===== src/rtl/ram_arb_pkg.sv =====
// Shared definitions for the RAM address arbiter: state encoding, default sizes
// and the legal requester-count check.
package ram_arb_pkg;

  typedef enum logic {
    ST_IDLE  = 1'b0,
    ST_OWNED = 1'b1
  } state_e;

  localparam int ADDR_W_DEF  = 16;
  localparam int NUM_SRC_MIN = 2;
  localparam int NUM_SRC_MAX = 16;

  function automatic bit numSrcOk(input int n);
    return (n >= NUM_SRC_MIN) && (n <= NUM_SRC_MAX);
  endfunction

endpackage


===== src/rtl/ram_address_arbiter_rr_pick.sv =====
// Combinational rotating-priority encoder: picks the first set Req bit at or
// after Ptr (wrapping) and returns it one-hot; Ptr=0 gives plain lowest-index priority.
module rr_pick #(
  parameter int N     = 4,
  parameter int PTR_W = $clog2(N)
) (
  input  logic [N-1:0]     Req,
  input  logic [PTR_W-1:0] Ptr,
  output logic [N-1:0]     Win,
  output logic             Any
);

  logic [N-1:0] reqRot;
  logic [N-1:0] winRot;

  // Rotate so Ptr lands on bit 0, isolate the lowest set bit, rotate back.
  always_comb begin
    reqRot = N'({Req, Req} >> Ptr);
    winRot = reqRot & (~reqRot + N'(1));
    Win    = N'(({winRot, winRot} << Ptr) >> N);
    Any    = |Req;
  end

endmodule


===== src/rtl/ram_address_arbiter.sv =====
// Registered request/grant arbiter driving the shared feature/weight RAM port.
// Define RAM_ARB_ROUND_ROBIN_EN for rotating priority; otherwise lowest index wins.
module ram_address_arbiter
  import ram_arb_pkg::*;
#(
  parameter int ADDR_W  = ADDR_W_DEF,
  parameter int NUM_SRC = 4
) (
  input  logic                      Clk,
  input  logic                      RstN,
  input  logic [NUM_SRC-1:0]        Req,
  input  logic [NUM_SRC-1:0]        Lock,
  input  logic [NUM_SRC*ADDR_W-1:0] AddrIn,
  input  logic [NUM_SRC-1:0]        WeIn,
  output logic [NUM_SRC-1:0]        Gnt,
  output logic [ADDR_W-1:0]         AddressToRAM,
  output logic                      WeToRAM,
  output logic                      RamValid,
  output logic                      Idle
);

  localparam int PTR_W = $clog2(NUM_SRC);

  if (!numSrcOk(NUM_SRC)) begin : gBadNumSrc
    $error("ram_address_arbiter: NUM_SRC=%0d outside legal range %0d..%0d",
           NUM_SRC, NUM_SRC_MIN, NUM_SRC_MAX);
  end

  state_e               state_q, state_d;
  logic [NUM_SRC-1:0]   gnt_q, gnt_d;
  logic [ADDR_W-1:0]    addr_q, addr_d;
  logic                 we_q, we_d;
  logic [PTR_W-1:0]     ptr;
  logic [NUM_SRC-1:0]   win;
  logic                 any;
  logic                 ownerHold;

  rr_pick #(
    .N     (NUM_SRC),
    .PTR_W (PTR_W)
  ) uPick (
    .Req (Req),
    .Ptr (ptr),
    .Win (win),
    .Any (any)
  );

`ifdef RAM_ARB_ROUND_ROBIN_EN
  localparam logic [PTR_W-1:0] PTR_LAST = PTR_W'(NUM_SRC - 1);

  logic [PTR_W-1:0] ptr_q, ptr_d;
  logic [PTR_W-1:0] winIdx;
  logic [PTR_W-1:0] ptrNext;

  always_comb begin
    winIdx = '0;
    for (int i = 0; i < NUM_SRC; i++) begin
      if (win[i]) winIdx = PTR_W'(i);
    end
    ptrNext = (winIdx == PTR_LAST) ? '0 : winIdx + PTR_W'(1);
  end

  assign ptr = ptr_q;
`else
  assign ptr = '0;
`endif

  // An owner holding both Req and Lock skips arbitration entirely.
  assign ownerHold = |(gnt_q & Req & Lock);

  always_comb begin
    state_d = state_q;
    gnt_d   = gnt_q;
`ifdef RAM_ARB_ROUND_ROBIN_EN
    ptr_d   = ptr_q;
`endif
    if (state_q == ST_IDLE) begin
      if (any) begin
        state_d = ST_OWNED;
        gnt_d   = win;
`ifdef RAM_ARB_ROUND_ROBIN_EN
        ptr_d   = ptrNext;
`endif
      end else begin
        gnt_d = '0;
      end
    end else begin
      if (ownerHold) begin
        gnt_d = gnt_q;
      end else if (any) begin
        gnt_d = win;
`ifdef RAM_ARB_ROUND_ROBIN_EN
        ptr_d = ptrNext;
`endif
      end else begin
        state_d = ST_IDLE;
        gnt_d   = '0;
      end
    end
  end

  // Muxing on the next grant keeps address and grant aligned on a switch.
  always_comb begin
    addr_d = '0;
    we_d   = 1'b0;
    for (int i = 0; i < NUM_SRC; i++) begin
      if (gnt_d[i]) begin
        addr_d = addr_d | AddrIn[i*ADDR_W +: ADDR_W];
        we_d   = we_d | WeIn[i];
      end
    end
  end

  always_ff @(posedge Clk or negedge RstN) begin
    if (!RstN) begin
      state_q <= ST_IDLE;
      gnt_q   <= '0;
      addr_q  <= '0;
      we_q    <= 1'b0;
    end else begin
      state_q <= state_d;
      gnt_q   <= gnt_d;
      addr_q  <= addr_d;
      we_q    <= we_d;
    end
  end

`ifdef RAM_ARB_ROUND_ROBIN_EN
  always_ff @(posedge Clk or negedge RstN) begin
    if (!RstN) ptr_q <= '0;
    else       ptr_q <= ptr_d;
  end
`endif

  assign Gnt          = gnt_q;
  assign AddressToRAM = addr_q;
  assign WeToRAM      = we_q;
  assign RamValid     = |gnt_q;
  assign Idle         = (state_q == ST_IDLE);

endmodule


===== config.mk =====
export PLATFORM = ihp-sg13g2
export DESIGN_NAME = ram_address_arbiter
export DESIGN_NICKNAME = d
export VERILOG_FILES = /design/src/rtl/ram_arb_pkg.sv /design/src/rtl/ram_address_arbiter_rr_pick.sv /design/src/rtl/ram_address_arbiter.sv
export SDC_FILE = /design/constraint.sdc
export NUM_CORES = 1
export LEC_CHECK = 0
export BUFFER_PORTS_ARGS = -buffer_cell sg13g2_buf_4
export CAP_MARGIN = 30
export CELL_PAD_IN_SITES_DETAIL_PLACEMENT = 2
export CELL_PAD_IN_SITES_GLOBAL_PLACEMENT = 2
export CORE_UTILIZATION = 32
export CTS_CLUSTER_SIZE = 5
export DETAILED_ROUTE_END_ITERATION = 8
export PLACE_DENSITY = 0.92
export SLEW_MARGIN = 20
export SYNTH_ARGS = -nofsm -noshare
export SYNTH_HDL_FRONTEND = slang
export SYNTH_HIERARCHICAL = 1
export SYNTH_SLANG_ARGS = --single-unit
export TNS_END_PERCENT = 30

===== constraint.sdc =====
create_clock -name Clk -period 2 [get_ports Clk]
set_input_delay 0.3 -clock Clk [delete_from_list [all_inputs] [get_ports Clk]]
set_output_delay 0.3 -clock Clk [all_outputs]
set_load 0.01 [all_outputs]

# [Yosys cells after proc, flatten, opt, wreduce, memory -nomap -nowiden]
# Index checks and enable logic that the tools add are counted.
[word_totals] regBits=22 wordCells=33 out_inout_bits=23 inputBits=78
[op_classes] bitwise_logic=11 reduce_logical=3 n_addsub=1 mux=14
[op_table] op="16-bit 2-to-1 mux" count=4
[op_table] op="16-bit bitwise OR" count=3
[op_table] op="4-bit AND" count=3
[op_table] op="4-bit 2-to-1 mux" count=3
[op_table] op="4-bit OR reduction" count=3
[op_table] op="1-bit 2-to-1 mux" count=7
[op_table] op="4-bit by 1-bit adder with 4-bit output, second input constant" count=1
[op_table] op="4-bit inverter" count=1
[op_table] op="1-bit bitwise OR" count=3
[op_table] op="1-bit inverter" count=1

# [Logic depth before layout (Yosys ltp)]
# Gate-level depths: netlist of the first run.
[logic_depth] ltp_word=13 mapped_depth=10 ltp_nobuf=8

# [Cells and area by module]
# Netlist of the first run, hierarchy kept.
[by_module_without_submodules] mod="ram_address_arbiter" n_inst=1 seq_area_each_um2=1077.8 area_each_um2=3968.1 cells_per_inst=300
[by_module_without_submodules] mod="rr_pick" n_inst=1 seq_area_each_um2=0.0 area_each_um2=192.3 cells_per_inst=23

# [Worst setup path before layout of the first run]
# Ideal clock, no wire load.
[synth_timing] path_type="in2reg" start="input port Req[1]" end="register addr_q[10] (netlist: AddressToRAM[10])" n_path_buf=2 t_required_ps=1864 path_slack_ps=688 arrival_time_ps=1177 cell_stages=9 setup_time_ps=136 path_cell_list="nor2_2 -> nand3_1 -> and2_1 -> buf_1 -> buf_1 -> nand2_1 -> a21oi_1 -> nor4_1 -> nand4_1"
[synth_via] elab_cells_between_ends=17 cone_classes="1 x add/sub; 7 x mux; 7 x bitwise; 2 x reduce/logical"
[synth_rtl] element="from (decl)" line_no="ram_address_arbiter.sv:11" text="input logic [NUM_SRC-1:0] Req,"
[synth_rtl] element="4-bit OR reduction (*)" line_no="ram_address_arbiter_rr_pick.sv:21" text="Any = |Req;"
[synth_rtl] element="named net any" line_no="ram_address_arbiter.sv:35" text="logic any;"
[synth_rtl] element="4-bit 2-to-1 mux (*)" line_no="ram_address_arbiter.sv:78, ram_address_arbiter.sv:90"
[synth_rtl] element="4-bit 2-to-1 mux" line_no="ram_address_arbiter.sv:88" text="if (ownerHold) begin"
[synth_rtl] element="4-bit 2-to-1 mux (*)" line_no="ram_address_arbiter.sv:77" text="if (state_q == ST_IDLE) begin"
[synth_rtl] element="16-bit 2-to-1 mux" line_no="ram_address_arbiter.sv:107" text="if (gnt_d[i]) begin"
[synth_rtl] element="16-bit bitwise OR" line_no="ram_address_arbiter.sv:108" text="addr_d = addr_d | AddrIn[i*ADDR_W +: ADDR_W];"
[synth_rtl] element="16-bit 2-to-1 mux" line_no="ram_address_arbiter.sv:107"
[synth_rtl] element="16-bit bitwise OR" line_no="ram_address_arbiter.sv:108"
[synth_rtl] element="16-bit 2-to-1 mux" line_no="ram_address_arbiter.sv:107"
[synth_rtl] element="16-bit bitwise OR" line_no="ram_address_arbiter.sv:108"
[synth_rtl] element="16-bit 2-to-1 mux (*)" line_no="ram_address_arbiter.sv:107"
[synth_rtl] element="named net addr_d[10]" line_no="ram_address_arbiter.sv:31" text="logic [ADDR_W-1:0] addr_q, addr_d;"
[synth_rtl] element="to (signal assigned)" line_no="ram_address_arbiter.sv:123" text="addr_q <= addr_d;"
[synth_rtl] element="to (decl)" line_no="ram_address_arbiter.sv:31"
# The timed path passes the listed nets; every way through them passes the cells marked *.

# [Worst setup path after layout of the first run]
[layout_timing] start="register gnt_q[1] (netlist: Gnt[1])" end="register addr_q[8] (netlist: AddressToRAM[8])"
[layout_via] elab_chain_len=12
[layout_lines] element="from (decl)" line_no="ram_address_arbiter.sv:30" text="logic [NUM_SRC-1:0] gnt_q, gnt_d;"
[layout_lines] element="from (signal assigned)" line_no="ram_address_arbiter.sv:122" text="gnt_q <= gnt_d;"
[layout_lines] element="4-bit AND (2 in a row)" line_no="ram_address_arbiter.sv:69" text="assign ownerHold = |(gnt_q & Req & Lock);"
[layout_lines] element="4-bit OR reduction" line_no="ram_address_arbiter.sv:69"
[layout_lines] element="4-bit 2-to-1 mux (*)" line_no="ram_address_arbiter.sv:88"
[layout_lines] element="4-bit 2-to-1 mux (*)" line_no="ram_address_arbiter.sv:77"
[layout_lines] element="16-bit 2-to-1 mux" line_no="ram_address_arbiter.sv:107"
[layout_lines] element="16-bit bitwise OR" line_no="ram_address_arbiter.sv:108"
[layout_lines] element="16-bit 2-to-1 mux" line_no="ram_address_arbiter.sv:107"
[layout_lines] element="16-bit bitwise OR" line_no="ram_address_arbiter.sv:108"
[layout_lines] element="16-bit 2-to-1 mux" line_no="ram_address_arbiter.sv:107"
[layout_lines] element="16-bit bitwise OR" line_no="ram_address_arbiter.sv:108"
[layout_lines] element="16-bit 2-to-1 mux (*)" line_no="ram_address_arbiter.sv:107"
[layout_lines] element="named net addr_d[8]" line_no="ram_address_arbiter.sv:31"
# Marked as above.

==> results of run 1 <==
==> per-layer routing <==
| layer | up-vias | routed length (um) | global-route usage (%) |
|---|---|---|---|
| Metal1 | 1463 | - | - |
| Metal2 | 1311 | 8460 | 24.1 |
| Metal3 | 53 | 5740 | 12.1 |
| Metal4 | 0 | 305 | 0 |
| Metal5 | - | 0 | 0 |
==> state kept, by name, summed over array words and instances, names as in the netlist <==
| name | cells |
|---|---|
| state_q | 1 |
| AddressToRAM | 16 |
| WeToRAM | 1 |
| Gnt | 4 |
==> worst max-delay path, cell delays in order (launching register included) <==
cell and delay [ps]:
dfrbpq_1 300, nand3_1 140, nand4_1 80, buf_4 120
buf_1 140, buf_1 190, buf_1 190, a21oi_1 120
nor4_1 180, nand4_1 120
==> cell type report <==
type	instances	area (sq um)	area share [%]
multi-input cells	256	2650	45.6
repair buffers	157	1880	32.4
flip-flops and latches	22	1080	18.5
tie cells	12	87.1	1.50
clock buffers	5	72.6	1.25
inverters	6	32.7	0.562
clock inverters	2	10.9	0.187
==> worst paths after layout <==
path / endpoint / depth (start not counted)
worst max-delay path: AddressToRAM[8] / 9
worst min-delay path: state_q / 1
worst max register to register: AddressToRAM[8] / 9
worst min register to register: Gnt[3] / 2
max in group asynchronous: AddressToRAM[7] / 3
min in group Clk: AddressToRAM[9] / 3
==> synth_stat cells, drive strengths merged <==
library cell  instances  area [sq um]
mux2                 21           381
and4                 34           494
tielo                 1          7.26
or4                   1          14.5
nand2b                1          9.07
nor2                  1          10.9
nand4                18           196
o21ai                 7          63.5
nand2                71           519
dfrbpq               22          1080
inv                   6          32.7
nand3                39           354
and2                  6          54.4
buf                  38           396
nor4                 17           185
a21oi                39           354
nor2b                 1          12.7
==> report_power, final <==
part,internal [mW],switching (mW)
sequential,0.695,0.0282
combinational,0.280,0.279
clock,0.0953,0.101
total,1.07,0.408
==> placed cells by master (no fill, tap or decap), drive strengths merged <==
cell and count:
a21oi 39, and2 6, and4 34, buf 162, dfrbpq 22, inv 8, mux2 21, nand2 71
nand2b 1, nand3 39, nand4 18, nor2 1, nor2b 1, nor4 17, o21ai 7, or4 1
tielo 12
==> cells by family after synthesis <==
family          count (synthesis)
mux                            21
other cells                     1
simple gates                  189
buf+inv                        44
flops                          22
compound gates                 46
==> per-stage QoR <==
stage | hold WS, ps | setup slack, ps | power, mW
final | 296 | 312 | 1.48
after CTS | 291 | 196 | 1.48
after floorplan | 397 | 688 | 0.999
after global routing | 282 | 108 | 1.55
after global placement | 487 | 250 | 1.26
after detailed placement | 491 | 141 | 1.28
==> repair_timing <==
action | in CTS | in global routing
endpoints found under the hold margin | 0 | 0
endpoints found under the setup margin | 0 | 2
setup buffers | 0 | 4
hold buffers | 0 | 0
==> metrics.txt, run 1 <==
status=finished, final reports clean; DRT antenna net count=0; DR vias/cell=6.15; synth unique cells=21; antenna violations before repair=0; I/O pins=101; fin area=5810 sq um; max_cap viols=0; Placement Cell Area=5690 sq um; vias in the first global route=2969; Starting Density=33.4%; Final GP Congestion=0.534; static leakage=434 nW; crit path capture type=flop; Worst-Skew Late Latency=190 ps; min cycle time layout=1690 ps; CTS Sinks=22; DR pass1 iterations=4; All-Layer GR Usage=8.71%; Crit path arrival time=1740 ps; CTS H-tree depth=2; die area=22200 sq um; Fin Clk Skew=2.24 ps; share of the synthesized area in compound gates (AO/OA/AOI/OAI)=10.0%; simple-gate area share of the yosys netlist=44.4%; yosys warns=4; TritonCTS clock tree=built; TNS Setup=0 ps; Initial DRC Count=202; post-synthesis sequential area ratio=25.9%; Worst-Margin Slew=364 ps; Filler cells=888; via count=2827; min-delay worst type=in2async; Remaining DRCs=0; worst relative slew slack=85.5%; final std cells w/o fill=460; worst path required time=2060 ps; Hold Violations, Final=0; well tap count=0; core area=12500 sq um; share of layout cells above drive strength 1=24.3%; register clock-pin slew on the reported worst setup and hold paths=40 ps; RSZ-0062 raised after global routing=no; flops & latches, synth=22; max-fanout violation count=0; reg2reg setup slack=310 ps; final critical-path share of the clock period=84.4%; dpl cells=449; row count=29; XOR/XNOR share of the synthesized area=0%; CTS Buf Count=5; synthesized cell area=4160 sq um; Mapped Cells=323; number of antenna diodes=0; GRT overflow=0; Worst Setup Start Kind=flop; Max Clock Freq=592 MHz; first-pass GRT wire length=21800 um; mux cell area share after synthesis=9.16%; crit-path max FO=8; area grow syn2layout=39.7%; Crit Path Category=reg2reg; Slew Limit Fails=0; Die Ht=149 um; DR WL/cell=31.5 um; Root Driver=buf_4; Power per Cell Area=255 nW/um^2; cts repair resizes=0; largest family of logic cells by synthesized area=simple AND/OR/NAND/NOR gates; hpwl dp=12200 um; Final setup viols=0; Core Util, Final=46.6%; Total Wirelength=14500 um; largest net degree at the start of global routing=9; Avg Synthesized Cell Area=12.9 sq um; Max Root-Sink Buffers=2; Nets=538; peak supply drop=3.31 mV; die extent in x=149 um; critical path launch point=Gnt[1]; I/O Buffers=100; worst r2r src=Gnt[1]
(Power assumes the default switching activity.)
==> run 2: changes to the inputs <==
ABC_AREA = 1   (was default)
CORE_UTILIZATION = 24   (was 32)
PLACE_DENSITY = 0.82   (was 0.92)
clock period = 1.4 ns   (was 2 ns; I/O delays follow)
==> run 2 against run 1 <==
Net effect: global-route usage fell by 2.6 points; critical path depth grew 8; total power up 110%; clock skew grew 3.2 ps; design area shrank 20%; highest routed layer unchanged; sequential power up 81%; first-iteration DRC count is 76% lower.
==> metrics.txt, run 2 <==
GRT overflow=0 (unchanged); flops & latches, synth=22 (unchanged); I/O pins=101 (unchanged); worst path required time=1480 ps (was 2060 ps); I/O Buffers=100 (unchanged); Multi-input gate area=1750 sq um (was 2650 sq um); RSZ-0062 raised after global routing=no (unchanged); core area=12400 sq um (was 12500 sq um); peak supply drop=7.06 mV (was 3.31 mV); largest net degree at the start of global routing=10 (was 9); top cells by area, synth=dfrbpq_1 35%, nor2b_1 17%, nand2_1 12% (was dfrbpq_1 26%, nand2_1 12%, and4_1 12%); Worst Setup Start Kind=primary input (was flop); TritonCTS clock tree=built (unchanged); post-synthesis sequential area ratio=35.0% (was 25.9%); Total Wirelength=9750 um (was 14500 um); Root Driver=buf_4 (unchanged); Remaining DRCs=0 (unchanged); hpwl dp=8720 um (was 12200 um); crit-path max FO=5 (was 8); dpl cells=351 (was 449); Post-CTS Setup Inserts=0 (unchanged); synthesized cell area=3080 sq um (was 4160 sq um); CTS Sinks=22 (unchanged); cts repair resizes=0 (unchanged); DR vias/cell=4.91 (was 6.15); ys flop type=dfrbpq_1 (unchanged); worst relative slew slack=91.5% (was 85.5%); die area=22000 sq um (was 22200 sq um); Worst-Skew Late Latency=190 ps (about the same); crit path capture type=flop (unchanged); DR pass1 iterations=4 (unchanged); DRT antenna net count=0 (unchanged); max_cap viols=0 (unchanged); vias in the first global route=2030 (was 2969); Fin Clk Skew=5.43 ps (was 2.24 ps); min-delay worst type=in2async (unchanged); Final setup viols=0 (unchanged); CTS Buf Count=5 (unchanged); row count=29 (unchanged); Yosys top cell area share=35.0% (was 25.9%); final critical-path share of the clock period=87.2%; status=finished, final reports clean (unchanged); worst r2r src=Gnt[2] (was Gnt[1]); well tap count=0 (unchanged); Hold Violations, Final=0 (unchanged); reg2reg setup slack=230 ps (was 310 ps); TNS Setup=0 ps (unchanged); min cycle time layout=1220 ps; FF-to-FF End=AddressToRAM[9] (was AddressToRAM[8]); Starting Density=24.9% (was 33.4%); CTS H-tree depth=2 (unchanged); Max Clock Freq=819 MHz; Initial DRC Count=49 (was 202); Filler cells=898 (was 888); Nets=436 (was 538); Crit Path Category=in2reg (was reg2reg); Max Root-Sink Buffers=2 (unchanged); max-fanout violation count=0 (unchanged); synth unique cells=19 (was 21); R2R depth=11 (was 9); Die Ht=148 um (was 149 um); via count=1758 (was 2827); yosys warns=4 (unchanged); first-pass GRT wire length=14700 um (was 21800 um); Avg Synthesized Cell Area=12.8 sq um (was 12.9 sq um); Mapped Cells=240 (was 323); top cells by count, synth=56 x nor2b_1, 49 x nand2_1, 37 x nor2_1 (was 70 x nand2_1, 39 x a21oi_1, 39 x nand3_1); antenna violations before repair=0 (unchanged); die extent in x=148 um (was 149 um); most common cell after layout, fill and taps aside=buf_4 (unchanged); DR WL/cell=27.2 um (was 31.5 um); Crit path arrival time=1300 ps (was 1740 ps); Slew Limit Fails=0 (unchanged); Final GP Congestion=0.567 (was 0.534); register clock-pin slew on the reported worst setup and hold paths=50 ps (was 40 ps); Placement Cell Area=4540 sq um (was 5690 sq um); Worst-Margin Slew=213 ps (was 364 ps); final std cells w/o fill=358 (was 460); max reg flops=16 (unchanged); area leader, netlist=dfrbpq_1 (unchanged); Reg area=1080 sq um (unchanged); fin area=4620 sq um (was 5810 sq um); Power per Cell Area=670 nW/um^2 (was 255 nW/um^2); cts hold-fix bufs=0 (unchanged); most frequent cell after synthesis=nor2b_1 (was nand2_1); share of layout cells above drive strength 1=43.3% (was 24.3%); number of antenna diodes=0 (unchanged); static leakage=505 nW (was 434 nW); area grow syn2layout=50.4% (was 39.7%); All-Layer GR Usage=6.13% (was 8.71%); most frequent cells in the layout=110 x buf_4, 56 x nor2b_1, 49 x nand2_1 (was 107 x buf_4, 70 x nand2_1, 53 x buf_1)
[run 2: cell types whose count changed after synthesis, moves of 16 or more]
cell and delta:
nand3_1 -23, nand4_1 -16, nor2_1 +37, and4_1 -34, nand2_1 -21, a21oi_1 -39, mux2_1 -21, nor2b_1 +56
buf_1 -21, nand2_2 +19, nor4_1 -17
[run 2: per-stage QoR]
step,setup slack [ps],utilization [%],total power [mW],hold slack (ps)
3_3_place_gp,17.0,36.7,2.84,422
2_1_floorplan,179,-,2.11,307
3_5_place_dp,-28.4,36.7,2.87,419
6_report,179,37.4,3.10,219
4_1_cts,173,37.4,3.16,216
5_1_grt,70.6,37.4,3.34,209
[run 2: logic make-up (layout without fill, tap and decap cells)]
group,count (synthesis),after routing,synth area share (%)
DFF,22,22,35.0
and+or+nand+nor,199,199,56.9
other,1,2,0.236
buffers and inverters,18,135,7.85
[run 2: area by class of cell]
class | instances | area share [%]
multi-input cells | 199 | 37.8
repair buffers | 116 | 34.9
flip-flops and latches | 22 | 23.3
inverters | 12 | 1.88
clock buffers | 5 | 1.57
tie cells | 2 | 0.314
clock inverters | 2 | 0.235
[run 2: critical path: stages]
cell     delay [ps]
buf_4            70
nand2_2          40
nand3_1         110
nand2_2          90
nand2_2          60
nor2_2           80
nand2_2          60
nand2_2          40
nand2_1          50
nand2_1          40
nand2_1          60
nand2_2          50
nand2_2          70
buf_2           130
nor2b_1          80
nor2_1           50
nand2_1          30
[run 2: worst max-delay path by stage]
stage	endpoint	depth (start not counted)	slack, ps	start
after global routing	AddressToRAM[9]	17	70	Req[0]
after floorplan	AddressToRAM[0]	16	180	Req[0]
after detailed placement	WeToRAM	17	-30	Req[0]
after CTS	WeToRAM	17	170	Req[0]
final	AddressToRAM[9]	17	180	Req[0]
after global placement	WeToRAM	15	20	Req[0]
[run 2: metal layers]
layer   part of all wire, %  routed length [um]  global-route usage [%]
Metal2                   53                5170                    14.8
Metal3                   45                4410                    10.2
Metal4                  1.7                 170                       0
Metal5                    0                   0                       0
[run 2: report_power, final]
part	internal [mW]	total [mW]	switching, mW
combinational	0.751	1.51	0.758
clock	0.136	0.280	0.143
sequential	1.24	1.31	0.0767
total	2.12	3.10	0.978
==> run 3: changes to the inputs <==
CORE_UTILIZATION = 26   (was 24)
PLACE_DENSITY = 0.85   (was 0.82)
clock period = 1.2 ns   (was 1.4 ns; I/O delays follow)
==> run 3 against run 2 <==
Net effect: register-to-register slack got worse by 210 ps; the run now ends with setup timing unresolved; flip-flop and latch count did not move; utilization rose by 8.9 points; clock-buffer cell count did not move.
==> metrics.txt, run 3 (synthesis results as in run 2) <==
Power per Cell Area=814 nW/um^2 (was 670 nW/um^2); DR WL/cell=28.0 um (was 27.2 um); Fin Clk Skew=4.21 ps (was 5.43 ps); static leakage=425 nW (was 505 nW); Crit path arrival time=1300 ps (about the same); via count=2002 (was 1758); Root Driver=buf_4 (unchanged); Starting Density=26.8% (was 24.9%); TNS Setup=-217 ps (was 0 ps); DR vias/cell=5.08 (was 4.91); R2R depth=12 (was 11); TritonCTS clock tree=built (unchanged); CTS Buf Count=5 (unchanged); min cycle time layout=1230 ps; Filler cells=789 (was 898); slowest CP cell=nand2_2 (was buf_2); Hold Violations, Final=0 (unchanged); max-fanout violation count=0 (unchanged); RSZ-0062 raised after global routing=yes (was no); Crit Path Category=in2reg (unchanged); I/O pins=101 (unchanged); most common cell after layout, fill and taps aside=buf_4 (unchanged); antenna violations before repair=0 (unchanged); Total Wirelength=11000 um (was 9750 um); Max Root-Sink Buffers=2 (unchanged); number of antenna diodes=0 (unchanged); crit-path max FO=5 (unchanged); Worst-Margin Slew=212 ps (was 213 ps); crit path capture type=flop (unchanged); min-delay worst type=in2async (unchanged); die area=20700 sq um (was 22000 sq um); FF-to-FF End=WeToRAM (was AddressToRAM[9]); Final GP Congestion=0.580 (was 0.567); final critical-path share of the clock period=102%; core area=11500 sq um (was 12400 sq um); pre-CTS WS=-185 ps (was -28.4 ps); worst relative slew slack=91.5% (about the same); crit-path cells=buf_16 > nand2_2 > nand3_1 > nand2_2 > nand2_2 > nor2_2 > nand2_2 > nand2_2 > nand2_2 > nand2_2 > nand2_2 > nand2_2 > nand2_2 > buf_1 > nor2b_1 > nor2_1 > nand2_1 (was buf_4 > nand2_2 > nand3_1 > nand2_2 > nand2_2 > nor2_2 > nand2_2 > nand2_2 > nand2_1 > nand2_1 > nand2_1 > nand2_2 > nand2_2 > buf_2 > nor2b_1 > nor2_1 > nand2_1); violations in the final reports=setup timing; I/O Buffers=100 (unchanged); CTS Sinks=22 (unchanged); Remaining DRCs=0 (unchanged); critical path's largest stage delay=140 ps (was 130 ps); share of layout cells above drive strength 1=52.5% (was 43.3%); register clock-pin slew on the reported worst setup and hold paths=50 ps (about the same); Initial DRC Count=107 (was 49); Reg area=1080 sq um (about the same); DRT antenna net count=0 (unchanged); row count=28 (was 29); max_cap viols=0 (unchanged); DR pass1 iterations=4 (unchanged); slack of the critical path=-28.6 ps (was 179 ps); Slew Limit Fails=0 (unchanged); well tap count=0 (unchanged); CTS H-tree depth=2 (unchanged); vias in the first global route=2189 (was 2030); Final setup viols=15 (was 0); largest net degree at the start of global routing=10 (unchanged); Max Clock Freq=814 MHz; All-Layer GR Usage=6.60% (was 6.13%); most frequent cells in the layout=107 x buf_4, 41 x nand2_1, 41 x nor2b_2 (was 110 x buf_4, 56 x nor2b_1, 49 x nand2_1); worst r2r src=Gnt[1] (was Gnt[2]); Nets=472 (was 436); status=finished, violations left (was finished, final reports clean); most common cell type on the critical path=nand2_2 (unchanged); peak supply drop=14.9 mV (was 7.06 mV); hpwl dp=8710 um (was 8720 um); Worst-Skew Late Latency=190 ps (about the same); die extent in x=144 um (was 148 um); worst path required time=1270 ps (was 1480 ps); area grow syn2layout=72.7% (was 50.4%); reg2reg setup slack=20 ps (was 230 ps); max reg flops=16 (unchanged); GRT overflow=0 (unchanged); Die Ht=144 um (was 148 um); cts hold-fix bufs=0 (unchanged); first-pass GRT wire length=14800 um (was 14700 um); Worst Setup Start Kind=primary input (unchanged); Multi-input gate area=1910 sq um (was 1750 sq um)
==> run 3: cell types whose count changed in the layout (fill, tap and decap cells not counted), sizes merged <==
cell,change
buf,+36
==> run 3: critical path, delay by kind of cell <==
family | cells | cell delay (ps)
AND/OR/NAND/NOR | 15 | 950
buffers and inverters | 2 | 170
==> run 3: power by group <==
part,total [mW],internal (mW),switching [mW]
logic,2.46,1.35,1.11
registers,1.54,1.45,0.0903
clock network,0.326,0.159,0.167
==> run 3: cell type report <==
class                           instances  share of cell area, %
Tie cell                                2                  0.273
Inverter                               12                   1.64
Sequential cell                        22                   20.4
Clock buffer                            5                   1.37
Clock inverter                          2                  0.205
Timing Repair Buffer                  152                   40.3
Multi-Input combinational cell        199                   35.9
==> run 3: stage by stage <==
stage | instance area, sq um | instances | power, mW | utilization (%) | hold WS, ps
after global routing | 5310 | 394 | 4.61 | 46.3 | 159
after detailed placement | 4740 | 375 | 3.44 | 41.2 | 374
after floorplan | 3080 | 241 | 2.46 | - | 277
final | 5310 | 394 | 4.33 | 46.3 | 179
after CTS | 4820 | 382 | 3.76 | 42.0 | 168
after global placement | 4740 | 375 | 3.38 | 41.2 | 375
==> run 3: worst max path at each step <==
| stage | slack [ps] | start | to |
|---|---|---|---|
| 6_report | -30 | Req[1] | WeToRAM |
| 2_1_floorplan | 9 | Req[0] | AddressToRAM[0] |
| 3_3_place_gp | -110 | Req[1] | AddressToRAM[6] |
| 4_1_cts | 10 | Req[1] | AddressToRAM[6] |
| 3_5_place_dp | -190 | Req[1] | AddressToRAM[6] |
| 5_1_grt | -140 | Req[1] | AddressToRAM[2] |
==> run 3: routing by layer <==
metal   vias up  wire length, um  global-route usage (%)  share of wire [%]
Metal1     1058                -                       -                  -
Metal2      930             6140                    15.5                 56
Metal3       14             4780                    11.3                 43
Metal4        0              123                       0                1.1
Metal5        -                0                       0                  0
==> run 3: repair_timing <==
item                       4_1_cts  5_1_grt
setup endpoints to repair        0       17
gates resized for setup          0       66
setup buffers                    0       12
hold endpoints to repair         0        0
